The PDK used here is ASAP7 with modified .lib files: the timing, capacitance and power values were changed, while the .lef, .gds and wire RC files are unchanged. All results below are for the modified .lib, and differ from what the original PDK gives.

$ cat src/rtl/boot_ctrl_if.sv
// Host register bus between the regbus master and the boot controller.
// Writes are single-cycle strobes. Reads return data one cycle after RDEN.
interface boot_ctrl_if;
    logic [15:0] WRADDR;
    logic [3:0]  BYTEEN;
    logic        WREN;
    logic [31:0] WDATA;
    logic [15:0] RDADDR;
    logic        RDEN;
    logic [31:0] RDATA;

    modport master (
        output WRADDR, BYTEEN, WREN, WDATA, RDADDR, RDEN,
        input  RDATA
    );

    modport slave (
        input  WRADDR, BYTEEN, WREN, WDATA, RDADDR, RDEN,
        output RDATA
    );
endinterface

$ cat src/rtl/boot_ctrl.sv
// Boot controller: holds the RV32 core in reset, then sequences its release on START.
// Latches the boot addresses, records the halt exit code, and counts run cycles for the host.
module boot_ctrl #(
    parameter logic [15:0] BASE_ADDR    = 16'h1000,
    parameter int          RST_CYCLES   = 16,
    parameter logic [31:0] DRAMBASE_RST = 32'h0,
    parameter logic [31:0] ENTRYPC_RST  = 32'h0
) (
    input  logic              ACLK,
    input  logic              ARESETN,
    boot_ctrl_if.slave        bus,
    output logic              cpu_rst_n,
    output logic [31:0]       dram_base,
    output logic [31:0]       entry_pc,
    input  logic              cpu_halt,
    input  logic [31:0]       cpu_exit_code
);

    typedef enum logic [1:0] {
        ST_HOLD   = 2'd0,
        ST_PRIME  = 2'd1,
        ST_RUN    = 2'd2,
        ST_HALTED = 2'd3
    } state_t;

    localparam int                CNT_W      = $clog2(RST_CYCLES + 2);
    localparam logic [CNT_W-1:0]  PRIME_LAST = CNT_W'(RST_CYCLES);

    localparam logic [4:0] OFF_STATUS   = 5'h00;
    localparam logic [4:0] OFF_CTRL     = 5'h04;
    localparam logic [4:0] OFF_DRAMBASE = 5'h08;
    localparam logic [4:0] OFF_ENTRYPC  = 5'h0C;
    localparam logic [4:0] OFF_EXITCODE = 5'h10;
    localparam logic [4:0] OFF_RUNCYC   = 5'h14;

    function automatic logic [31:0] sat_inc(input logic [31:0] v);
        return (v == 32'hFFFF_FFFF) ? v : v + 32'd1;
    endfunction

    function automatic logic [31:0] lane_merge(input logic [31:0] old_v,
                                               input logic [31:0] new_v,
                                               input logic [3:0]  be);
        logic [31:0] r;
        for (int i = 0; i < 4; i++)
            r[8*i +: 8] = be[i] ? new_v[8*i +: 8] : old_v[8*i +: 8];
        return r;
    endfunction

    state_t            state;
    logic [CNT_W-1:0]  prime_cnt;
    logic              hold_reset;
    logic [31:0]       drambase_q;
    logic [31:0]       entrypc_q;
    logic [31:0]       exitcode_q;
    logic [31:0]       runcyc_q;
    logic [31:0]       rd_mux;

    // Unsigned subtraction folds the below-base case into the upper-bound test.
    logic [15:0] wr_off_full;
    logic [15:0] rd_off_full;
    logic        wr_hit;
    logic        rd_hit;
    logic [4:0]  wr_off;
    logic [4:0]  rd_off;

    assign wr_off_full = bus.WRADDR - BASE_ADDR;
    assign rd_off_full = bus.RDADDR - BASE_ADDR;
    assign wr_hit      = bus.WREN && (wr_off_full <= 16'h001F);
    assign rd_hit      = rd_off_full <= 16'h001F;
    assign wr_off      = wr_off_full[4:0];
    assign rd_off      = rd_off_full[4:0];

    logic ctrl_wr;
    logic hold_cmd;
    logic start_cmd;

    assign ctrl_wr   = wr_hit && (wr_off == OFF_CTRL) && bus.BYTEEN[0];
    assign hold_cmd  = ctrl_wr && bus.WDATA[0];
    assign start_cmd = ctrl_wr && !bus.WDATA[0] && bus.WDATA[1];

    always_ff @(posedge ACLK or negedge ARESETN) begin
        if (!ARESETN) begin
            state      <= ST_HOLD;
            cpu_rst_n  <= 1'b0;
            hold_reset <= 1'b1;
            prime_cnt  <= '0;
            dram_base  <= DRAMBASE_RST;
            entry_pc   <= ENTRYPC_RST;
            exitcode_q <= '0;
            runcyc_q   <= '0;
        end else begin
            case (state)
                ST_PRIME: begin
                    if (prime_cnt == PRIME_LAST) begin
                        state     <= ST_RUN;
                        cpu_rst_n <= 1'b1;
                    end else begin
                        prime_cnt <= prime_cnt + CNT_W'(1);
                    end
                end
                ST_RUN: begin
                    runcyc_q <= sat_inc(runcyc_q);
                    if (cpu_halt) begin
                        exitcode_q <= cpu_exit_code;
                        state      <= ST_HALTED;
                        cpu_rst_n  <= 1'b0;
                    end
                end
                default: ;
            endcase

            if (ctrl_wr)
                hold_reset <= bus.WDATA[0];

            // A HOLD request overrides both START and a same-cycle halt transition.
            if (hold_cmd) begin
                state     <= ST_HOLD;
                cpu_rst_n <= 1'b0;
            end else if (start_cmd && (state == ST_HOLD || state == ST_HALTED)) begin
                state      <= ST_PRIME;
                prime_cnt  <= '0;
                dram_base  <= drambase_q;
                entry_pc   <= entrypc_q;
                runcyc_q   <= '0;
                exitcode_q <= '0;
            end
        end
    end

    always_ff @(posedge ACLK or negedge ARESETN) begin
        if (!ARESETN) begin
            drambase_q <= DRAMBASE_RST;
            entrypc_q  <= ENTRYPC_RST;
        end else begin
            if (wr_hit && wr_off == OFF_DRAMBASE)
                drambase_q <= lane_merge(drambase_q, bus.WDATA, bus.BYTEEN);
            if (wr_hit && wr_off == OFF_ENTRYPC)
                entrypc_q <= lane_merge(entrypc_q, bus.WDATA, bus.BYTEEN);
        end
    end

    always_comb begin
        rd_mux = 32'h0;
        if (rd_hit) begin
            case (rd_off)
                OFF_STATUS:   rd_mux = {26'd0, state, (state == ST_PRIME), (state == ST_HALTED),
                                        ~cpu_rst_n, (state == ST_RUN)};
                OFF_CTRL:     rd_mux = {31'd0, hold_reset};
                OFF_DRAMBASE: rd_mux = drambase_q;
                OFF_ENTRYPC:  rd_mux = entrypc_q;
                OFF_EXITCODE: rd_mux = exitcode_q;
                OFF_RUNCYC:   rd_mux = runcyc_q;
                default:      rd_mux = 32'h0;
            endcase
        end
    end

    always_ff @(posedge ACLK or negedge ARESETN) begin
        if (!ARESETN)
            bus.RDATA <= '0;
        else if (bus.RDEN)
            bus.RDATA <= rd_mux;
    end

endmodule
$ cat src/flat_wrapper.sv
// flat-port wrapper written by rule: the top's interface ports become plain ports
module boot_ctrl_flat 
#(
    parameter logic [15:0] BASE_ADDR    = 16'h1000,
    parameter int          RST_CYCLES   = 16,
    parameter logic [31:0] DRAMBASE_RST = 32'h0,
    parameter logic [31:0] ENTRYPC_RST  = 32'h0
)
  (ACLK, ARESETN, cpu_rst_n, dram_base, entry_pc, cpu_halt, cpu_exit_code, bus_WRADDR, bus_BYTEEN, bus_WREN, bus_WDATA, bus_RDADDR, bus_RDEN, bus_RDATA);
  boot_ctrl_if bus_i ();
  input  logic ACLK;
  input  logic ARESETN;
  output logic cpu_rst_n;
  output logic [31:0] dram_base;
  output logic [31:0] entry_pc;
  input  logic cpu_halt;
  input  logic [31:0] cpu_exit_code;
  input wire logic [$bits(bus_i.WRADDR)-1:0] bus_WRADDR;
  input wire logic [$bits(bus_i.BYTEEN)-1:0] bus_BYTEEN;
  input wire logic [$bits(bus_i.WREN)-1:0] bus_WREN;
  input wire logic [$bits(bus_i.WDATA)-1:0] bus_WDATA;
  input wire logic [$bits(bus_i.RDADDR)-1:0] bus_RDADDR;
  input wire logic [$bits(bus_i.RDEN)-1:0] bus_RDEN;
  output wire logic [$bits(bus_i.RDATA)-1:0] bus_RDATA;
  assign bus_i.WRADDR = bus_WRADDR;
  assign bus_i.BYTEEN = bus_BYTEEN;
  assign bus_i.WREN = bus_WREN;
  assign bus_i.WDATA = bus_WDATA;
  assign bus_i.RDADDR = bus_RDADDR;
  assign bus_i.RDEN = bus_RDEN;
  assign bus_RDATA = bus_i.RDATA;
  boot_ctrl #(.BASE_ADDR(BASE_ADDR), .RST_CYCLES(RST_CYCLES), .DRAMBASE_RST(DRAMBASE_RST), .ENTRYPC_RST(ENTRYPC_RST)) u_core (.ACLK(ACLK), .ARESETN(ARESETN), .bus(bus_i), .cpu_rst_n(cpu_rst_n), .dram_base(dram_base), .entry_pc(entry_pc), .cpu_halt(cpu_halt), .cpu_exit_code(cpu_exit_code));
endmodule
$ cat config.mk
export PLATFORM = asap7
export DESIGN_NAME = boot_ctrl_flat
export DESIGN_NICKNAME = d
export VERILOG_FILES = /design/src/rtl/boot_ctrl_if.sv /design/src/rtl/boot_ctrl.sv /design/src/flat_wrapper.sv
export SDC_FILE = /design/constraint.sdc
export NUM_CORES = 1
export LEC_CHECK = 0
export BUFFER_PORTS_ARGS = -buffer_cell BUFx2_ASAP7_75t_R
export CORE_MARGIN = 2
export CORE_UTILIZATION = 45
export CORNER = WC
export DETAILED_ROUTE_END_ITERATION = 7
export GPL_ROUTABILITY_DRIVEN = 0
export GPL_TIMING_DRIVEN = 0
export PLACE_DENSITY = 0.78
export SLEW_MARGIN = 20
export SYNTH_ARGS = -nofsm -noshare
export SYNTH_HDL_FRONTEND = slang
export SYNTH_SLANG_ARGS = --single-unit
export TNS_END_PERCENT = 20
export WC_NLDM_LIB_FILES = /design/modified/asap7sc7p5t_AO_RVT_SS_nldm_211120.lib /design/modified/asap7sc7p5t_INVBUF_RVT_SS_nldm_220122.lib /design/modified/asap7sc7p5t_OA_RVT_SS_nldm_211120.lib /design/modified/asap7sc7p5t_SIMPLE_RVT_SS_nldm_211120.lib /design/modified/asap7sc7p5t_SEQ_RVT_SS_nldm_220123.lib
$ cat constraint.sdc
# times in ps, capacitances in fF
create_clock -name ACLK -period 470 [get_ports ACLK]
set_clock_uncertainty 20 [all_clocks]
set_input_delay 47 -clock ACLK [delete_from_list [all_inputs] [get_ports ACLK]]
set_output_delay 47 -clock ACLK [all_outputs]
set_load 5 [all_outputs]
$ cat asap7_excerpts/config.mk
# Excerpt of asap7/config.mk
# The design's config.mk overrides what is set with ?=.
export DONT_USE_CELLS          = *x1p*_ASAP7* *xp*_ASAP7*
export DONT_USE_CELLS          += SDF* ICG*
export PLACE_DENSITY ?= 0.60
export MIN_ROUTING_LAYER       ?= M2
export MIN_CLK_ROUTING_LAYER   ?= M4
export MAX_ROUTING_LAYER       ?= M7
$ cat asap7_excerpts/tech.lef
# Excerpt of asap7/lef/asap7_tech_1x_201209.lef
LAYER M2
  TYPE ROUTING ;
  DIRECTION HORIZONTAL ;
  WIDTH 0.018 ;
  PITCH 0.045 0.036 ;
END M2
LAYER M3
  TYPE ROUTING ;
  DIRECTION VERTICAL ;
  PITCH 0.036 ;
  WIDTH 0.018 ;
END M3
LAYER M4
  TYPE ROUTING ;
  DIRECTION HORIZONTAL ;
  PITCH 0.048 ;
  WIDTH 0.024 ;
END M4
LAYER M5
  TYPE ROUTING ;
  DIRECTION VERTICAL ;
  PITCH 0.048 ;
  WIDTH 0.024 ;
END M5
LAYER M6
  TYPE ROUTING ;
  DIRECTION HORIZONTAL ;
  PITCH 0.064 ;
  WIDTH 0.032 ;
END M6
LAYER M7
  TYPE ROUTING ;
  DIRECTION VERTICAL ;
  PITCH 0.064 ;
  WIDTH 0.032 ;
  TYPE ROUTING ;
  DIRECTION VERTICAL ;
END M7
# Excerpt of asap7/lef/asap7sc7p5t_28_R_1x_220121a.lef
SITE asap7sc7p5t
  CLASS CORE ;
  SIZE 0.054 BY 0.270 ;
END asap7sc7p5t
$ cat asap7_excerpts/setRC.tcl
# Excerpt of asap7/setRC.tcl
# kohm/um and fF/um, for estimates until the routed wires are extracted.
set_layer_rc -layer M2 -resistance 4.62311E-02 -capacitance 1.84542E-01
set_layer_rc -layer M3 -resistance 3.63251E-02 -capacitance 1.53955E-01
set_layer_rc -layer M4 -resistance 2.03083E-02 -capacitance 1.89434E-01
set_layer_rc -layer M5 -resistance 1.93005E-02 -capacitance 1.71593E-01
set_layer_rc -layer M6 -resistance 1.18619E-02 -capacitance 1.76146E-01
set_layer_rc -layer M7 -resistance 1.25311E-02 -capacitance 1.47030E-01
set_wire_rc -signal -resistance 3.23151E-02 -capacitance 1.73323E-01
set_wire_rc -clock -resistance 5.13971E-02 -capacitance 1.44549E-01
$ cat asap7_excerpts/modified/cells.lib
/* modified .lib (not the original values) */
/* An excerpt, not the whole library; the values are the modified ones that the flow read. Cells:
   for some kinds of gate, the type with the most total area after synthesis of the first run. Some
   cells of the worst setup path after synthesis of the first run are included. Delay tables are
   given for some arcs of that path, cut to the rows and columns near its slews and loads. The other
   tables are samples, cut to their first index points. All files have the units and conditions of
   the first. Other cells, attributes and tables are omitted. */
/* /design/modified/asap7sc7p5t_AO_RVT_SS_nldm_211120.lib (modified) */
library (asap7sc7p5t_AO_RVT_SS_nldm_211120) {
  delay_model : table_lookup;
  capacitive_load_unit (1,ff);
  leakage_power_unit : "1pW";
  time_unit : "1ps";
  voltage_unit : "1V";
  input_threshold_pct_fall : 50;
  input_threshold_pct_rise : 50;
  nom_voltage : 0.63;
  output_threshold_pct_fall : 50;
  output_threshold_pct_rise : 50;
  slew_lower_threshold_pct_fall : 10;
  slew_lower_threshold_pct_rise : 10;
  slew_upper_threshold_pct_fall : 90;
  slew_upper_threshold_pct_rise : 90;
  lu_table_template (delay_template_7x7_x1) {
    variable_1 : input_net_transition;
    variable_2 : total_output_net_capacitance;
  }
  cell (AO21x1_ASAP7_75t_R) {
    area : 0.08748;
    leakage_power () {
      value : 3669.81;
    }
    pin (Y) {
      direction : output;
      function : "(A1 * A2) + (B)";
    }
    pin (A1) {
      direction : input;
      capacitance : 0.643132;
      rise_capacitance : 0.643132;
      fall_capacitance : 0.633825;
    }
    pin (A2) {
      direction : input;
      capacitance : 0.660315;
      rise_capacitance : 0.660017;
      fall_capacitance : 0.660315;
    }
    pin (B) {
      direction : input;
      capacitance : 0.661426;
      rise_capacitance : 0.656676;
      fall_capacitance : 0.661426;
    }
  }
  cell (AOI211x1_ASAP7_75t_R) {
    area : 0.17496;
    pin (Y) {
      direction : output;
      function : "(!A1 * !B * !C) + (!A2 * !B * !C)";
      timing () {
        related_pin : "A2";
        timing_sense : negative_unate;
        timing_type : combinational;
        cell_rise (delay_template_7x7_x1) {
          index_1 ("20, 40");
          index_2 ("0.72, 1.44");
          values ( \
            "15.5357, 20.254", \
            "17.6361, 22.7208" \
          );
        }
      }
    }
    pin (A1) {
      direction : input;
      capacitance : 0.950914;
      rise_capacitance : 0.947667;
      fall_capacitance : 0.950914;
    }
    pin (A2) {
      direction : input;
      capacitance : 1.05358;
      rise_capacitance : 1.0417;
      fall_capacitance : 1.05358;
    }
    pin (B) {
      direction : input;
      capacitance : 1.02514;
      rise_capacitance : 1.01423;
      fall_capacitance : 1.02514;
    }
    pin (C) {
      direction : input;
      capacitance : 1.13051;
      rise_capacitance : 1.13051;
      fall_capacitance : 1.12695;
    }
  }
}
/* /design/modified/asap7sc7p5t_INVBUF_RVT_SS_nldm_220122.lib (modified) */
library (asap7sc7p5t_INVBUF_RVT_SS_nldm_211120) {
  lu_table_template (delay_template_7x7_x1) {
    variable_1 : input_net_transition;
    variable_2 : total_output_net_capacitance;
  }
  cell (BUFx2_ASAP7_75t_R) {
    area : 0.0729;
    leakage_power () {
      value : 4318.71;
    }
    pin (Y) {
      direction : output;
      function : "A";
    }
    pin (A) {
      direction : input;
      capacitance : 0.633125;
      rise_capacitance : 0.633125;
      fall_capacitance : 0.632969;
    }
  }
  cell (BUFx6f_ASAP7_75t_R) {
    area : 0.1458;
    pin (Y) {
      direction : output;
      function : "A";
      timing () {
        related_pin : "A";
        timing_sense : positive_unate;
        timing_type : combinational;
        cell_fall (delay_template_7x7_x1) {
          index_1 ("20, 40");
          index_2 ("5.76, 11.52");
          values ( \
            "34.1241, 40.1084", \
            "41.442, 47.3949" \
          );
        }
      }
    }
    pin (A) {
      direction : input;
      capacitance : 1.39905;
      rise_capacitance : 1.39905;
      fall_capacitance : 1.39752;
    }
  }
  cell (INVx1_ASAP7_75t_R) {
    area : 0.04374;
    leakage_power () {
      value : 1301.17;
    }
    pin (Y) {
      direction : output;
      function : "!A";
      timing () {
        related_pin : "A";
        timing_sense : negative_unate;
        timing_type : combinational;
        cell_rise (delay_template_7x7_x1) {
          index_1 ("5, 10");
          index_2 ("0.72, 1.44");
          values ( \
            "10.1348, 14.9158", \
            "11.9396, 16.7536" \
          );
        }
      }
    }
    pin (A) {
      direction : input;
      capacitance : 0.538252;
      rise_capacitance : 0.538252;
      fall_capacitance : 0.537644;
    }
  }
}
/* /design/modified/asap7sc7p5t_OA_RVT_SS_nldm_211120.lib (modified) */
library (asap7sc7p5t_OA_RVT_SS_nldm_211120) {
  lu_table_template (delay_template_7x7_x1) {
    variable_1 : input_net_transition;
    variable_2 : total_output_net_capacitance;
  }
  power_lut_template (power_template_7x7_x1) {
    variable_1 : input_transition_time;
    variable_2 : total_output_net_capacitance;
  }
  cell (OA21x2_ASAP7_75t_R) {
    area : 0.10206;
    leakage_power () {
      value : 5814.93;
    }
    pin (Y) {
      direction : output;
      function : "(A1 * B) + (A2 * B)";
      timing () {
        related_pin : "A1";
        timing_sense : positive_unate;
        timing_type : combinational;
        cell_rise (delay_template_7x7_x1) {
          index_1 ("5, 10, 20");
          index_2 ("1.44, 2.88, 5.76");
          values ( \
            "35.9348, 42.8394, 54.8907", \
            "37.7568, 44.6709, 56.7261", \
            "41.865, 48.7462, 60.8105" \
          );
        }
      }
      internal_power () {
        related_pin : "B";
        when : "(!A1 * A2)";
        rise_power (power_template_7x7_x1) {
          index_1 ("5, 10, 20");
          index_2 ("1.44, 2.88, 5.76");
          values ( \
            "0.100487, 0.104902, 0.109015", \
            "0.0990814, 0.10334, 0.107524", \
            "0.0967068, 0.100563, 0.104741" \
          );
        }
      }
    }
    pin (A1) {
      direction : input;
      capacitance : 0.615606;
      rise_capacitance : 0.609997;
      fall_capacitance : 0.615606;
    }
    pin (A2) {
      direction : input;
      capacitance : 0.651509;
      rise_capacitance : 0.651509;
      fall_capacitance : 0.650574;
    }
    pin (B) {
      direction : input;
      capacitance : 0.63793;
      rise_capacitance : 0.63793;
      fall_capacitance : 0.630656;
    }
  }
}
/* /design/modified/asap7sc7p5t_SIMPLE_RVT_SS_nldm_211120.lib (modified) */
library (asap7sc7p5t_SIMPLE_RVT_SS_nldm_211120) {
  lu_table_template (delay_template_7x7_x1) {
    variable_1 : input_net_transition;
    variable_2 : total_output_net_capacitance;
  }
  power_lut_template (power_template_7x7_x1) {
    variable_1 : input_transition_time;
    variable_2 : total_output_net_capacitance;
  }
  cell (AND3x1_ASAP7_75t_R) {
    area : 0.08748;
    leakage_power () {
      value : 3799.66;
    }
    pin (Y) {
      direction : output;
      function : "(A * B * C)";
      timing () {
        related_pin : "A";
        timing_sense : positive_unate;
        timing_type : combinational;
        cell_rise (delay_template_7x7_x1) {
          index_1 ("5, 10, 20");
          index_2 ("0.72, 1.44, 2.88");
          values ( \
            "23.9486, 28.3052, 35.8633", \
            "24.8526, 29.1835, 36.7632", \
            "26.9248, 31.2684, 38.8427" \
          );
        }
      }
    }
    pin (A) {
      direction : input;
      capacitance : 0.548668;
      rise_capacitance : 0.547046;
      fall_capacitance : 0.548668;
    }
    pin (B) {
      direction : input;
      capacitance : 0.511133;
      rise_capacitance : 0.511133;
      fall_capacitance : 0.501984;
    }
    pin (C) {
      direction : input;
      capacitance : 0.510343;
      rise_capacitance : 0.510343;
      fall_capacitance : 0.499426;
    }
  }
  cell (NAND2x1_ASAP7_75t_R) {
    area : 0.08748;
    leakage_power () {
      value : 2335.57;
    }
    pin (Y) {
      direction : output;
      function : "(!A) + (!B)";
      timing () {
        related_pin : "A";
        timing_sense : negative_unate;
        timing_type : combinational;
        cell_rise (delay_template_7x7_x1) {
          index_1 ("5, 10, 20");
          index_2 ("0.72, 1.44, 2.88");
          values ( \
            "9.96349, 13.1228, 19.3082", \
            "11.0579, 14.2443, 20.4554", \
            "13.4127, 16.5797, 22.7911" \
          );
        }
      }
      internal_power () {
        related_pin : "B";
        rise_power (power_template_7x7_x1) {
          index_1 ("5, 10, 20");
          index_2 ("0.72, 1.44, 2.88");
          values ( \
            "0.103739, 0.106984, 0.109344", \
            "0.0994783, 0.103541, 0.106355", \
            "0.0961698, 0.0983614, 0.102464" \
          );
        }
      }
    }
    pin (A) {
      direction : input;
      capacitance : 1.07288;
      rise_capacitance : 1.07288;
      fall_capacitance : 1.03521;
    }
    pin (B) {
      direction : input;
      capacitance : 1.07236;
      rise_capacitance : 1.07225;
      fall_capacitance : 1.07236;
    }
  }
  cell (NOR2x1_ASAP7_75t_R) {
    area : 0.08748;
    leakage_power () {
      value : 2745.64;
    }
    pin (Y) {
      direction : output;
      function : "(!A * !B)";
      timing () {
        related_pin : "A";
        timing_sense : negative_unate;
        timing_type : combinational;
        cell_rise (delay_template_7x7_x1) {
          index_1 ("5, 10, 20");
          index_2 ("0.72, 1.44");
          values ( \
            "9.06405, 12.0866", \
            "10.1249, 13.1699", \
            "11.9614, 15.0292" \
          );
        }
      }
    }
    pin (A) {
      direction : input;
      capacitance : 1.25987;
      rise_capacitance : 1.22354;
      fall_capacitance : 1.25987;
    }
    pin (B) {
      direction : input;
      capacitance : 1.28058;
      rise_capacitance : 1.28058;
      fall_capacitance : 1.27827;
    }
  }
  cell (OR4x1_ASAP7_75t_R) {
    area : 0.10206;
    leakage_power () {
      value : 1415.14;
    }
    pin (Y) {
      direction : output;
      function : "(A) + (B) + (C) + (D)";
      timing () {
        related_pin : "B";
        timing_sense : positive_unate;
        timing_type : combinational;
        cell_fall (delay_template_7x7_x1) {
          index_1 ("20, 40, 80");
          index_2 ("0.72, 1.44");
          values ( \
            "59.6209, 66.3245", \
            "63.8611, 70.5519", \
            "72.1384, 78.9873" \
          );
        }
      }
    }
    pin (A) {
      direction : input;
      capacitance : 0.758964;
      rise_capacitance : 0.758964;
      fall_capacitance : 0.755103;
    }
    pin (B) {
      direction : input;
      capacitance : 0.698536;
      rise_capacitance : 0.689769;
      fall_capacitance : 0.698536;
    }
    pin (C) {
      direction : input;
      capacitance : 0.693019;
      rise_capacitance : 0.682187;
      fall_capacitance : 0.693019;
    }
    pin (D) {
      direction : input;
      capacitance : 0.719176;
      rise_capacitance : 0.705949;
      fall_capacitance : 0.719176;
    }
  }
  cell (OR4x2_ASAP7_75t_R) {
    area : 0.11664;
    pin (Y) {
      direction : output;
      function : "(A) + (B) + (C) + (D)";
      timing () {
        related_pin : "A";
        timing_sense : positive_unate;
        timing_type : combinational;
        cell_fall (delay_template_7x7_x1) {
          index_1 ("40, 80");
          index_2 ("1.44, 2.88, 5.76");
          values ( \
            "75.0368, 82.7984, 94.9136", \
            "86.6273, 94.354, 106.298" \
          );
        }
      }
      timing () {
        related_pin : "D";
        timing_sense : positive_unate;
        timing_type : combinational;
        cell_fall (delay_template_7x7_x1) {
          index_1 ("40, 80");
          index_2 ("2.88, 5.76");
          values ( \
            "88.9675, 101.087", \
            "95.0894, 107.147" \
          );
        }
      }
    }
    pin (A) {
      direction : input;
      capacitance : 0.756795;
      rise_capacitance : 0.756795;
      fall_capacitance : 0.752868;
    }
    pin (B) {
      direction : input;
      capacitance : 0.695642;
      rise_capacitance : 0.687745;
      fall_capacitance : 0.695642;
    }
    pin (C) {
      direction : input;
      capacitance : 0.692393;
      rise_capacitance : 0.683081;
      fall_capacitance : 0.692393;
    }
    pin (D) {
      direction : input;
      capacitance : 0.7169;
      rise_capacitance : 0.704098;
      fall_capacitance : 0.7169;
    }
  }
  cell (TIEHIx1_ASAP7_75t_R) {
    area : 0.04374;
    leakage_power () {
      value : 2.32475;
    }
    pin (H) {
      direction : output;
      function : "1";
    }
  }
  cell (XOR2x2_ASAP7_75t_R) {
    area : 0.16038;
    leakage_power () {
      value : 4278.99;
    }
    pin (Y) {
      direction : output;
      function : "(A * !B) + (!A * B)";
      timing () {
        related_pin : "A";
        timing_sense : positive_unate;
        timing_type : combinational;
        when : "!B";
        cell_rise (delay_template_7x7_x1) {
          index_1 ("5, 10, 20");
          index_2 ("1.44, 2.88");
          values ( \
            "29.1569, 34.5461", \
            "30.4426, 35.8203", \
            "32.6573, 38.0348" \
          );
        }
      }
    }
    pin (A) {
      direction : input;
      capacitance : 1.11838;
      rise_capacitance : 1.03423;
      fall_capacitance : 1.11838;
    }
    pin (B) {
      direction : input;
      capacitance : 1.18953;
      rise_capacitance : 1.18953;
      fall_capacitance : 1.17896;
    }
  }
}
/* /design/modified/asap7sc7p5t_SEQ_RVT_SS_nldm_220123.lib (modified) */
library (asap7sc7p5t_SEQ_RVT_SS_nldm_220123) {
  lu_table_template (delay_template_7x7) {
    variable_1 : input_net_transition;
    variable_2 : total_output_net_capacitance;
  }
  power_lut_template (passive_power_template_7x1) {
    variable_1 : input_transition_time;
  }
  cell (DFFASRHQNx1_ASAP7_75t_R) {
    area : 0.37908;
    leakage_power () {
      value : 9930.89;
    }
    pin (QN) {
      direction : output;
      function : "IQN";
      timing () {
        related_pin : "CLK";
        timing_sense : non_unate;
        timing_type : rising_edge;
        cell_fall (delay_template_7x7) {
          index_1 ("5, 10");
          index_2 ("2.88, 5.76, 11.52");
          values ( \
            "88.3099, 105.777, 133.543", \
            "89.8875, 107.343, 135.14" \
          );
        }
      }
    }
    pin (CLK) {
      direction : input;
      capacitance : 0.620594;
      rise_capacitance : 0.620594;
      fall_capacitance : 0.619756;
      internal_power () {
        when : "(!D * !RESETN * !SETN * !QN)";
        rise_power (passive_power_template_7x1) {
          index_1 ("5, 10");
          values ( \
            "0.17406, 0.172771" \
          );
        }
      }
    }
    pin (D) {
      direction : input;
      capacitance : 0.75477;
      rise_capacitance : 0.75477;
      fall_capacitance : 0.746021;
    }
    pin (RESETN) {
      direction : input;
      capacitance : 1.00676;
      rise_capacitance : 1.00676;
      fall_capacitance : 1.00252;
    }
    pin (SETN) {
      direction : input;
      capacitance : 1.46777;
      rise_capacitance : 1.46777;
      fall_capacitance : 1.46704;
    }
    ff (IQN,IQNN) {
      clear : "!SETN";
      clocked_on : "CLK";
      next_state : "!D";
      preset : "!RESETN";
    }
  }
}
# results with the modified .lib
* Word-level counts from Yosys, hierarchy flattened
Index checks and enable logic that the tools add are counted.
Operators by class: add/subtract/negate cells 4, order comparisons 2, equality and inequality tests 17, muxes and demuxes 23, bitwise gates (word level) 2, reduce and logical (&&, ||, !) cells 26
Operator list (count):
- 2-to-1 mux 32 bit | 9
- case mux 32 bit (6 select lines) | 1
- adder 32 x 1 -> 32 bit, second input constant | 1
- == test 32 bit, second input constant | 1
- <= comparator 16 x 5 -> 1 bit, second input constant | 2
- subtractor 16 x 13 -> 16 bit, second input constant | 2
- == test 5 x 4 -> 1 bit, second input constant | 4
- 2-to-1 mux 5 bit | 4
- AND reduction 2 bit | 9
- == test 5 bit, second input constant | 3
- == test 5 x 3 -> 1 bit, second input constant | 2
- logical AND 1 bit | 9
- 2-to-1 mux 2 bit | 4
- AND reduction 3 bit | 2
- adder 5 x 1 -> 5 bit, second input constant | 1
- logical NOT 5 bit | 1
- == test 2 bit, second input constant | 2
- != test 4 x 1 -> 1 bit, second input constant | 1
- != test 4 x 2 -> 1 bit, second input constant | 1
- case mux 2 bit (2 select lines) | 1
- nonzero test 4 bit | 1
- 2-to-1 mux 1 bit | 3
- != test 3 x 1 -> 1 bit, second input constant | 1
- != test 3 x 2 -> 1 bit, second input constant | 1
- other kinds (7) | 8
Word-level totals: flip-flop bits (word level) 233, output and inout port bits 97

* Depth between registers and ports, before layout
Gate-level depths: netlist of the first run.
word-level depth 10, depth in mapped cells 9, mapped depth without buffers 5

* Worst setup path before layout of the first run
No wires, ideal clock.
path type reg2reg, start reg u_core.runcyc_q[10], end reg u_core.runcyc_q[27], arrival 480.5 ps, path slack -62.0 ps, cell stages (with the launch flop) 7, period minus slack after synthesis 532.0 ps, cell sequence DFFASRHQNx1 > OR4x2 > OR4x2 > OR4x1 > BUFx6f > OR3x1 > AOI211x1
On the way: word-level cells in the longest chain between the ends 5, elaborated cells on any way between the ends 6
RTL lines:
- start, declared | line boot_ctrl.sv:55 | logic [31:0] runcyc_q;
- start signal, assigned | line boot_ctrl.sv:102 | runcyc_q <= sat_inc(runcyc_q);
- adder 32 x 1 -> 32 bit or == test 32 bit (tied branches) | line boot_ctrl.sv:37 | return (v == 32'hFFFF_FFFF) ? v : v + 32'd1;
- 2-to-1 mux 32 bit (*) | line boot_ctrl.sv:37
- 2-to-1 mux 32 bit (*) | line boot_ctrl.sv:92 | case (state)
- 2-to-1 mux 32 bit | line boot_ctrl.sv:119 | end else if (start_cmd && (state == ST_HOLD || state == ST_HALTED)) begin
- 2-to-1 mux 32 bit (*) | line boot_ctrl.sv:116 | if (hold_cmd) begin
Mark *: on every way between the ends. The rest lies on a longest branch, timed or not. A chain may end at the register's enable or synchronous reset.

* Final worst setup path of the first run
start reg u_core.runcyc_q[0], end reg u_core.runcyc_q[27]
Same word-level chain as after synthesis.

* Use of the excerpt's cells after synthesis of the first run
Instances and area:
- DFFASRHQNx1 | count 233, total area 88.326 um^2
- OA21x2 | count 158, total area 16.125 um^2
- NAND2x1 | count 174, total area 15.222 um^2
- INVx1 | count 137, total area 5.992 um^2
- BUFx2 | count 44, total area 3.208 um^2
- OR4x1 | count 25, total area 2.552 um^2
- BUFx6f | count 10, total area 1.458 um^2
- AND3x1 | count 16, total area 1.400 um^2
- AO21x1 | count 14, total area 1.225 um^2
- NOR2x1 | count 13, total area 1.137 um^2
- OR4x2 | count 6, total area 0.700 um^2
- AOI211x1 | count 2, total area 0.350 um^2
- XOR2x2 | count 2, total area 0.321 um^2
- TIEHIx1 | count 1, total area 0.044 um^2
- types not in the excerpt (21) | count 222, total area 28.650 um^2
- total | count 1057, total area 166.708 um^2

* Worst setup path after synthesis of the first run, arc by arc
No wires, ideal clock.
Start of the path: path type reg2reg, launch clock arrival 0.0 ps
Arc by arc:
- DFFASRHQNx1 | pins CLK to QN, edges rise to fall, slew at the input 0.0 ps, load 4.70 fF, arc delay 97.8 ps, output arrival 97.8 ps
- OR4x2 | pins D to Y, edges fall to fall, slew at the input 65.5 ps, load 4.64 fF, arc delay 100.3 ps, output arrival 198.0 ps
- OR4x2 | pins A to Y, edges fall to fall, slew at the input 47.9 ps, load 5.60 fF, arc delay 96.5 ps, output arrival 294.5 ps
- OR4x1 | pins B to Y, edges fall to fall, slew at the input 53.1 ps, load 1.40 fF, arc delay 72.9 ps, output arrival 367.4 ps
- BUFx6f | pins A to Y, edges fall to fall, slew at the input 31.8 ps, load 7.56 fF, arc delay 40.3 ps, output arrival 407.7 ps
- OR3x1 | pins C to Y, edges fall to fall, slew at the input 21.5 ps, load 1.55 fF, arc delay 56.0 ps, output arrival 463.7 ps
- AOI211x1 | pins A2 to Y, edges fall to rise, slew at the input 29.8 ps, load 0.75 fF, arc delay 16.8 ps, output arrival 480.5 ps
At the end point: arrival 480.5 ps, data required time 418.5 ps, path slack -62.0 ps

# results with the modified .lib
==> flow_metrics.tcl, run 1 <==
set metrics [dict create \
    busiest_layer "M2" \
    ys_warn_count 1 \
    arrival_ps 616 \
    synth_area_leaders "DFFASRHQNx1 53%, OA21x2 9.7%, NAND2x1 9.1%" \
    ys_types 35 \
    firstDrtPassIters 4 \
    drive_gt1_frac 0.510 \
    synth_common_cells "233 x DFFASRHQNx1, 174 x NAND2x1, 158 x OA21x2" \
    h-tree-depth 1 \
    core_area_um2 362 \
    grt_usage 0.102 \
    final_nets 2002 \
    fmaxAchievable_ghz 1.98 \
    crit_type "flop to flop" \
    area.growth.synth_to_final_pct 40.4 \
    synthesis.area_um2 167 \
    rows 70 \
    grt_first_pass_wirelength_mm 7.07 \
    synthCells 1057 \
    crit_required_ps 582 \
    synthArstFlopShare 1.00 \
    ys_seq_elements 233 \
    cts_tree "built" \
    fillers 1660 \
    die_h_um 23.2 \
    relSlewSlack 0.271 \
    tightest_slew_ps 233 \
    start_kind "flop" \
    slew_violations 0 \
    clockRootBuffer "BUFx4" \
    vdd_drop_max_mv 2.26 \
    rsz0062_at_grt "yes" \
    synth_top_area_frac 0.530 \
    grt_overflow_total 0 \
    period_minus_slack_ps 505 \
    avgSynthCellArea_um2 0.158 \
    pin_count 202 \
    num_antenna_cells 0 \
    wirelength_mm 4.71 \
    setup_violations 68 \
    ys_seq_area_frac 0.530 \
    fin_ws_ps -34.7 \
    setup_tns_ps -985 \
    p_leak_nw 6540 \
    violations "negative setup slack" \
    first_global_vias 13000 \
    final_antenna_net_count 0 \
    hpwlAfterDp_mm 3.35 \
    power_mw 0.926 \
    finalCritPeriodShare 1.07 \
    clk_latency_ps 168 \
    pwr_density_cell_mw_per_mm2 3960 \
    cts.sinks 233 \
    cts_buffers 28 \
    outcome "finished with violations" \
    start_util 0.460 \
    worst_setup_path_end_kind "flop" \
    dp_slack_ps -99.7 \
    die-width_um 23.2 \
    synth_area_leader_cell "DFFASRHQNx1" \
    hold_violations 0 \
    use_m2 0.221 \
    final_core_util 0.646 \
    grt_use_m4 0.0413 \
    yosys_most_used_dff "DFFASRHQNx1" \
    dr_total_vias 14000 \
    remaining_drc_errors 0 \
    wl_per_cell_um 2.29 \
    hold-worst-slack_ps 3.14 \
    max-clock-path-buffers 3 \
    crit_fanout 10 \
    drt-initial-drc-count 349 \
    worst-r2r-setup-slack_ps -35 \
    maxCapViolCount 0 \
    io_buffers 200 \
    via_per_inst 6.85 \
    clkSlewWorstSetupHoldPaths_ps 30 \
    hp-class "primary input to flop" \
    grt_max_degree 43 \
    yosysMostFrequentCell "DFFASRHQNx1" \
    die-area_um2 540 \
    grtUsagem3 0.213 \
]
==> power breakdown <==
part / total [mW] / leakage [nW] / switching (mW) / internal, mW
Combinational: 0.232 / 4940 / 0.135 / 0.0926
Sequential: 0.352 / 1350 / 0.0297 / 0.321
Clock: 0.342 / 258 / 0.204 / 0.137
==> worst paths after layout <==
kind                                      startpoint                   end  cells past startpoint
worst max-delay path              u_core.runcyc_q[0]   u_core.runcyc_q[27]                      7
worst min-delay path                   bus_BYTEEN[1]  u_core.entrypc_q[12]                      6
worst max register to register    u_core.runcyc_q[0]   u_core.runcyc_q[27]                      7
worst min register to register  u_core.bus.RDATA[22]  u_core.bus.RDATA[22]                      1
max in group asynchronous                    ARESETN     u_core.hold_reset                      8
min in group asynchronous                    ARESETN  u_core.dram_base[16]                      5
==> what timing repair did <==
| item | in CTS | in global routing |
|---|---|---|
| pin swaps | 30 | 26 |
| setup buffers | 30 | 20 |
| setup endpoints to repair | 133 | 110 |
| gates cloned | 0 | 1 |
| gates resized for setup | 41 | 21 |
| hold buffers | 305 | 16 |
| endpoints found under the hold margin | 307 | 16 |
==> layout make-up <==
cell class / instances / area (um^2) / share of cell area
sequential: 233 / 88.3 / 0.377
buffer: 71 / 8.65 / 0.0369
timing repair buffer: 578 / 45.1 / 0.193
inverter: 137 / 6.02 / 0.0257
clock buffer: 42 / 6.07 / 0.0259
tie: 233 / 10.2 / 0.0435
multi-input combinational: 615 / 65.3 / 0.279
tap: 140 / 4.08 / 0.0174
clock inverter: 3 / 0.292 / 0.00125
==> registers in the layout (all words and copies together), names as in the netlist <==
signal / count
u_core.bus.RDATA: 32
u_core.cpu_rst_n: 1
u_core.dram_base: 32
u_core.drambase_q: 32
u_core.entry_pc: 32
u_core.entrypc_q: 32
u_core.exitcode_q: 32
u_core.hold_reset: 1
u_core.prime_cnt: 5
u_core.runcyc_q: 32
u_core.state: 2
==> kinds of logic after synthesis <==
| family | synth area share |
|---|---|
| DFF | 0.530 |
| xor gates and xnor gates | 0.00289 |
| other | 0.000262 |
| AOI/OAI and AO/OA | 0.224 |
| buffers and inverters | 0.0804 |
| and+or+nand+nor | 0.163 |
==> routing by layer <==
metal | part of all wire | vias to the layer above | routed length [um]
M1 | - | 5071 | -
M2 | 0.32 | 7682 | 1520
M3 | 0.50 | 1144 | 2340
M4 | 0.15 | 149 | 692
M5 | 0.033 | 0 | 156
M6 | 0 | 0 | 0
M7 | 0 | - | 0
==> per-stage QoR <==
step	std cells	cell area, um^2
after global routing	2052	234
after detailed placement	1635	198
after floorplan	1289	177
final	2052	234
after CTS	2015	231
after global placement	1629	196
==> cell usage in the layout (no fill, tap or decap), types with 3 or more instances in the layout <==
cell type	n
OR4x1	23
OA211x2	52
BUFx8	27
OR5x1	7
OAI21x1	19
AO21x1	14
OR2x2	14
AND5x1	3
OR3x1	19
AND3x1	16
INVx1	136
BUFx4f	8
BUFx3	21
BUFx12f	10
AND4x1	5
OAI22x1	32
BUFx2	590
BUFx6f	26
DFFASRHQNx1	233
NOR3x1	3
OA222x2	31
OR4x2	8
AOI21x1	5
NAND2x1	173
BUFx4	3
NOR2x1	13
OA21x2	158
AND2x2	4
BUFx24	6
TIEHIx1	233
==> worst max-delay path, cell delays in order (launching register included) <==
cell	delay (ps)
DFFASRHQNx1	85
OR4x2	87
OR2x2	47
BUFx6f	41
OR4x1	66
BUFx6f	41
OR3x1	58
AOI211x1	19
(Power assumes the default switching activity.)
==> inputs of run 2 (changes only) <==
--- a/config.mk
+++ b/config.mk
@@ -6,12 +6,14 @@
 export NUM_CORES = 1
 export LEC_CHECK = 0
 export BUFFER_PORTS_ARGS = -buffer_cell BUFx2_ASAP7_75t_R
+export CORE_ASPECT_RATIO = 0.9
 export CORE_MARGIN = 2
 export CORE_UTILIZATION = 45
 export CORNER = WC
 export DETAILED_ROUTE_END_ITERATION = 7
 export GPL_ROUTABILITY_DRIVEN = 0
 export GPL_TIMING_DRIVEN = 0
+export MAX_ROUTING_LAYER = M5
 export PLACE_DENSITY = 0.78
 export SLEW_MARGIN = 20
 export SYNTH_ARGS = -nofsm -noshare
# results with the modified .lib
==> flow_metrics.tcl, run 2 (synthesized netlist as in run 1, its figures left out) <==
set metrics [dict create \
    placed_cells 1629 \
    crit_type "flop to flop" \
    maxCapViolCount 0 \
    r2r_cells 6 \
    hold_depth 5 \
    finalCritPeriodShare 1.09 \
    die_h_um 22.3 \
    hold_path_end "u_core.entrypc_q[0]" \
    arrival_ps 625 \
    die-area_um2 541 \
    firstDrtPassIters 4 \
    fmaxAchievable_ghz 1.96 \
    cts.sinks 233 \
    clk_latency_ps 171 \
    crit_required_ps 584 \
    cts_buffers 29 \
    start_util 0.456 \
    outcome "finished with violations" \
    vdd_drop_max_mv 2.22 \
    r2r-start "u_core.runcyc_q[10]" \
    start_kind "flop" \
    num_antenna_cells 0 \
    dr_total_vias 14400 \
    p_leak_nw 6710 \
    grtUsagem3 0.209 \
    layout_commonest_cell "BUFx2" \
    wirelength_mm 4.88 \
    power_mw 0.942 \
    pwr_density_cell_mw_per_mm2 3970 \
    layout.cells.non_filler 2081 \
    core_area_um2 365 \
    dr_wl_m3_mm 2.38 \
    relSlewSlack 0.548 \
    tightest_slew_ps 145 \
    period_minus_slack_ps 510 \
    rsz0062_at_grt "yes" \
    path_cells "OR4x2 > OR4x2 > OR4x1 > BUFx6f > OR3x1 > AOI211x1" \
    crit_fanout 8 \
    h-tree-depth 1 \
    grt_use_m4 0.0456 \
    final_cell_mix "622 x BUFx2, 233 x DFFASRHQNx1, 233 x TIEHIx1, 174 x NAND2x1, 158 x OA21x2" \
    worst-r2r-setup-slack_ps -40 \
    crit_path_max_incr_delay_ps 88 \
    grt_usage 0.135 \
    wl_per_cell_um 2.35 \
    setup_violations 124 \
    hold_violations 0 \
    final_nets 2036 \
    critical-path-top-delay-family "simple AND/OR/NAND/NOR gates" \
    grt_first_pass_wirelength_mm 7.30 \
    die-width_um 24.3 \
    io_buffers 200 \
    drive_gt1_frac 0.518 \
    use_m2 0.235 \
    hpwlAfterDp_mm 3.34 \
    clockRootBuffer "BUFx4" \
    worst_setup_path_end_kind "flop" \
    pin_count 202 \
    cts_tree "built" \
    rows 67 \
    slew_violations 0 \
    max-clock-path-buffers 3 \
    violations "negative setup slack" \
    r2r_end "u_core.runcyc_q[27]" \
    path_buf_inv 1 \
    area.growth.synth_to_final_pct 42.3 \
    crit_slowest_cell "DFFASRHQNx1" \
    final_antenna_net_count 0 \
    drt-initial-drc-count 378 \
    wl_m2_mm 1.56 \
    hp-class "primary input to flop" \
    route.m4.wl_um 790 \
    busiest_layer "M2" \
    fin_ws_ps -40.5 \
    remaining_drc_errors 0 \
    min-delay-start "bus_WDATA[0]" \
    path_common_cell "OR4x2" \
    first_global_vias 13200 \
    clkSlewWorstSetupHoldPaths_ps 29 \
    via_per_inst 6.94 \
    grt_max_degree 42 \
    grt_overflow_total 0 \
]
-- run 2: cell types whose count changed in the layout (fill, tap and decap cells not counted), moves of 2 or more --
cell     before  now
BUFx2       590  622
BUFx12f      10   13
BUFx3        21   18
BUFx4f        8   10
INVx5         0    2
-- run 2: worst min-delay path, delay by kind of cell --
kind	cells	cell delay, ps
AO/OA/AOI/OAI	1	46
buffers and inverters	4	126
-- run 2: what timing repair did --
action	in CTS	in global routing
hold endpoints to repair	282	14
resized for setup	40	27
setup buffers	34	25
hold buffers	328	13
setup endpoints to repair	132	119
pin swaps	22	27
cloned	0	3
-- run 2: area by class of cell --
class | count | area, um^2
well taps | 134 | 3.91
fillers | 1662 | 128
flip-flops and latches | 233 | 88.3
multi-input cells | 615 | 65.1
clock buffers | 43 | 6.18
repair buffers | 611 | 47.7
plain buffers | 71 | 9.05
clock inverters | 4 | 0.642
tie cells | 233 | 10.2
inverters | 137 | 6.04
-- run 2: worst max path at each step --
| stage | start | end | slack (ps) | cells after the start |
|---|---|---|---|---|
| detailed placement | u_core.state[1] | u_core.dram_base[23] | -101 | 9 |
| global route | u_core.runcyc_q[10] | u_core.runcyc_q[27] | -46 | 6 |
| finish | u_core.runcyc_q[10] | u_core.runcyc_q[27] | -40 | 6 |
| CTS | u_core.runcyc_q[10] | u_core.runcyc_q[27] | -35 | 6 |
| floorplan | u_core.runcyc_q[10] | u_core.runcyc_q[27] | -62 | 6 |
| global placement | ARESETN | u_core.hold_reset | -874 | 1 |
-- run 2: metal layers --
metal / up-vias / share of wire
M1: 5141 / -
M2: 7814 / 0.32
M3: 1324 / 0.49
M4: 153 / 0.16
M5: 0 / 0.030
M6: 0 / 0
M7: - / 0
-- run 2: stage by stage --
stage / utilization / TNS (ps) / cell area, um^2 / setup WS [ps] / hold WS (ps)
final: 0.649 / -1980 / 237 / -40.5 / 8.30
after global routing: 0.649 / -2688 / 237 / -45.8 / 0.289
after CTS: 0.637 / -1233 / 233 / -35.1 / 0.554
after detailed placement: 0.542 / -12899 / 198 / -101 / 47.2
after global placement: 0.535 / -159252 / 195 / -874 / 58.0
after floorplan: - / -2187 / 177 / -61.9 / -9.42
-- run 2: where the power goes --
group	internal [mW]	leakage, nW	switching (mW)
logic	0.0947	5090	0.136
registers	0.321	1350	0.0305
clock network	0.141	269	0.213
total	0.556	6710	0.379
==> inputs of run 3 (changes only) <==
--- a/config.mk
+++ b/config.mk
@@ -14,10 +14,10 @@
 export GPL_ROUTABILITY_DRIVEN = 0
 export GPL_TIMING_DRIVEN = 0
 export MAX_ROUTING_LAYER = M5
-export PLACE_DENSITY = 0.78
+export PLACE_DENSITY = 0.8
 export SLEW_MARGIN = 20
 export SYNTH_ARGS = -nofsm -noshare
 export SYNTH_HDL_FRONTEND = slang
 export SYNTH_SLANG_ARGS = --single-unit
-export TNS_END_PERCENT = 20
+export TNS_END_PERCENT = 10
 export WC_NLDM_LIB_FILES = /design/modified/asap7sc7p5t_AO_RVT_SS_nldm_211120.lib /design/modified/asap7sc7p5t_INVBUF_RVT_SS_nldm_220122.lib /design/modified/asap7sc7p5t_OA_RVT_SS_nldm_211120.lib /design/modified/asap7sc7p5t_SIMPLE_RVT_SS_nldm_211120.lib /design/modified/asap7sc7p5t_SEQ_RVT_SS_nldm_220123.lib
# results with the modified .lib
==> flow_metrics.tcl, run 3 (synthesized netlist as in run 1, its figures left out) <==
set metrics [dict create \
    relSlewSlack 0.592 \
    wirelength_mm 4.81 \
    wl_m2_mm 1.58 \
    grt_overflow_total 0 \
    grt_first_pass_wirelength_mm 7.24 \
    route.m4.wl_um 643 \
    outcome "finished with violations" \
    start_util 0.456 \
    via_per_inst 6.81 \
    netSwitchingPower_mw 0.378 \
    period_minus_slack_ps 513 \
    drive_gt1_frac 0.521 \
    core_area_um2 365 \
    worst_setup_path_end_kind "flop" \
    area.growth.synth_to_final_pct 42.3 \
    cts_tree "built" \
    firstDrtPassIters 4 \
    fin_area_um2 237 \
    maxCapViolCount 0 \
    crit_path_max_incr_delay_ps 91 \
    crit_required_ps 584 \
    worst-r2r-setup-slack_ps -43 \
    p_seq_frac 0.370 \
    start_kind "flop" \
    arrival_ps 627 \
    crit_slowest_cell "OR4x2" \
    fin_ws_ps -43.3 \
    comb_power_share 0.245 \
    first_global_vias 13300 \
    cts.sinks 233 \
    crit_type "flop to flop" \
    r2r_cells 6 \
    setup_violations 56 \
    setup_tns_ps -845 \
    dr_total_vias 14300 \
    die-area_um2 541 \
    die_h_um 22.3 \
    r2r-start "u_core.runcyc_q[14]" \
    rsz0062_at_grt "yes" \
    fmaxAchievable_ghz 1.95 \
    io_buffers 200 \
    die-width_um 24.3 \
    finalCritPeriodShare 1.09 \
    max-clock-path-buffers 3 \
    vdd_drop_max_mv 2.01 \
    p_int_mw 0.566 \
    clk_latency_ps 173 \
    slew_violations 0 \
    cts_buffers 28 \
    path_common_cell "OR4x2" \
    crit_fanout 9 \
    netSwitchingFraction 0.398 \
    hp-class "primary input to flop" \
    final_nets 2044 \
    path_cells "OR4x2 > OR4x2 > OR4x1 > BUFx6f > OR3x1 > AOI211x1" \
    startpoint "u_core.runcyc_q[14]" \
    drt-initial-drc-count 296 \
    p_leak_nw 6650 \
    r2r_end "u_core.runcyc_q[27]" \
    hpwlAfterDp_mm 3.34 \
    power_mw 0.950 \
    cp-endpoint "u_core.runcyc_q[27]" \
    tightest_slew_ps 131 \
    grt_usage 0.134 \
    dr_wl_m3_mm 2.40 \
    clockRootBuffer "BUFx4" \
    violations "negative setup slack" \
    clockPowerShare 0.384 \
    pin_count 202 \
    layout_commonest_cell "BUFx2" \
    final_antenna_net_count 0 \
    placed_area_um2 198 \
    top_layer "M5" \
    h-tree-depth 1 \
    grt_max_degree 44 \
    hold_violations 0 \
    num_antenna_cells 0 \
    final_cell_mix "637 x BUFx2, 233 x DFFASRHQNx1, 233 x TIEHIx1, 173 x NAND2x1, 158 x OA21x2" \
    remaining_drc_errors 0 \
    rows 67 \
    clkSlewWorstSetupHoldPaths_ps 31 \
    pwr_density_cell_mw_per_mm2 4010 \
    wl_per_cell_um 2.30 \
]
-- run 3: cell count changes in the layout (fill, tap and decap cells not counted), sizes merged --
cell and delta:
BUF +14, CKINVDC -1, NOR3 +1
-- run 3: power groups by stage --
| stage | logic (mW) | clock network [mW] | registers (mW) |
|---|---|---|---|
| 2_1_floorplan | 0.136 | 0 | 0.359 |
| 3_3_place_gp | 0.175 | 0 | 0.367 |
| 3_5_place_dp | 0.181 | 0 | 0.364 |
| 4_1_cts | 0.223 | 0.365 | 0.352 |
| 5_1_grt | 0.243 | 0.381 | 0.354 |
| 6_report | 0.233 | 0.365 | 0.352 |
-- run 3: per-layer routing --
| layer | GRT usage | up-vias |
|---|---|---|
| M1 | - | 5165 |
| M2 | 0.228 | 7757 |
| M3 | 0.215 | 1168 |
| M4 | 0.0361 | 167 |
| M5 | 0.0229 | 0 |
| M6 | - | 0 |
| M7 | - | - |
-- run 3: timing repair --
action,in CTS,in global routing
setup endpoints to repair,133,95
hold endpoints to repair,298,11
cloned,0,2
hold buffers,342,15
pin swaps,33,26
setup buffers,26,30
-- run 3: worst min path at each step --
stage	startpoint	endpoint	slack [ps]	cells after the start
floorplan	ARESETN	u_core.hold_reset	-9	0
global placement	u_core.runcyc_q[31]	u_core.runcyc_q[31]	56	1
detailed placement	ARESETN	u_core.drambase_q[10]	50	1
CTS	cpu_exit_code[4]	u_core.exitcode_q[4]	-24	4
global route	bus_BYTEEN[3]	u_core.drambase_q[28]	8	7
finish	bus_BYTEEN[3]	u_core.drambase_q[25]	14	7
-- run 3: cell type report --
cell class,count,area (um^2)
clock inverters,3,0.262
clock buffers,49,6.88
multi-input cells,616,65.3
fillers,1670,128
inverters,137,5.99
well taps,134,3.91
repair buffers,620,47.8
flip-flops and latches,233,88.3
plain buffers,70,8.46
tie cells,233,10.2
-- run 3: critical path, delay by kind of cell, from the launching register on --
family | cells | cell delay, ps
and+or+nand+nor | 4 | 303
DFF | 1 | 89
AOI/OAI and AO/OA | 1 | 19
buffers and inverters | 1 | 42
-- run 3: per-stage QoR --
stage / setup slack, ps / instances / util / hold WS [ps]
global route: -50.7 / 2095 / 0.649 / 7.84
CTS: -41.3 / 2048 / 0.638 / -24.4
finish: -43.3 / 2095 / 0.649 / 13.7
global placement: -851 / 1623 / 0.535 / 56.4
detailed placement: -100 / 1629 / 0.542 / 50.2
floorplan: -62.0 / 1289 / - / -9.42
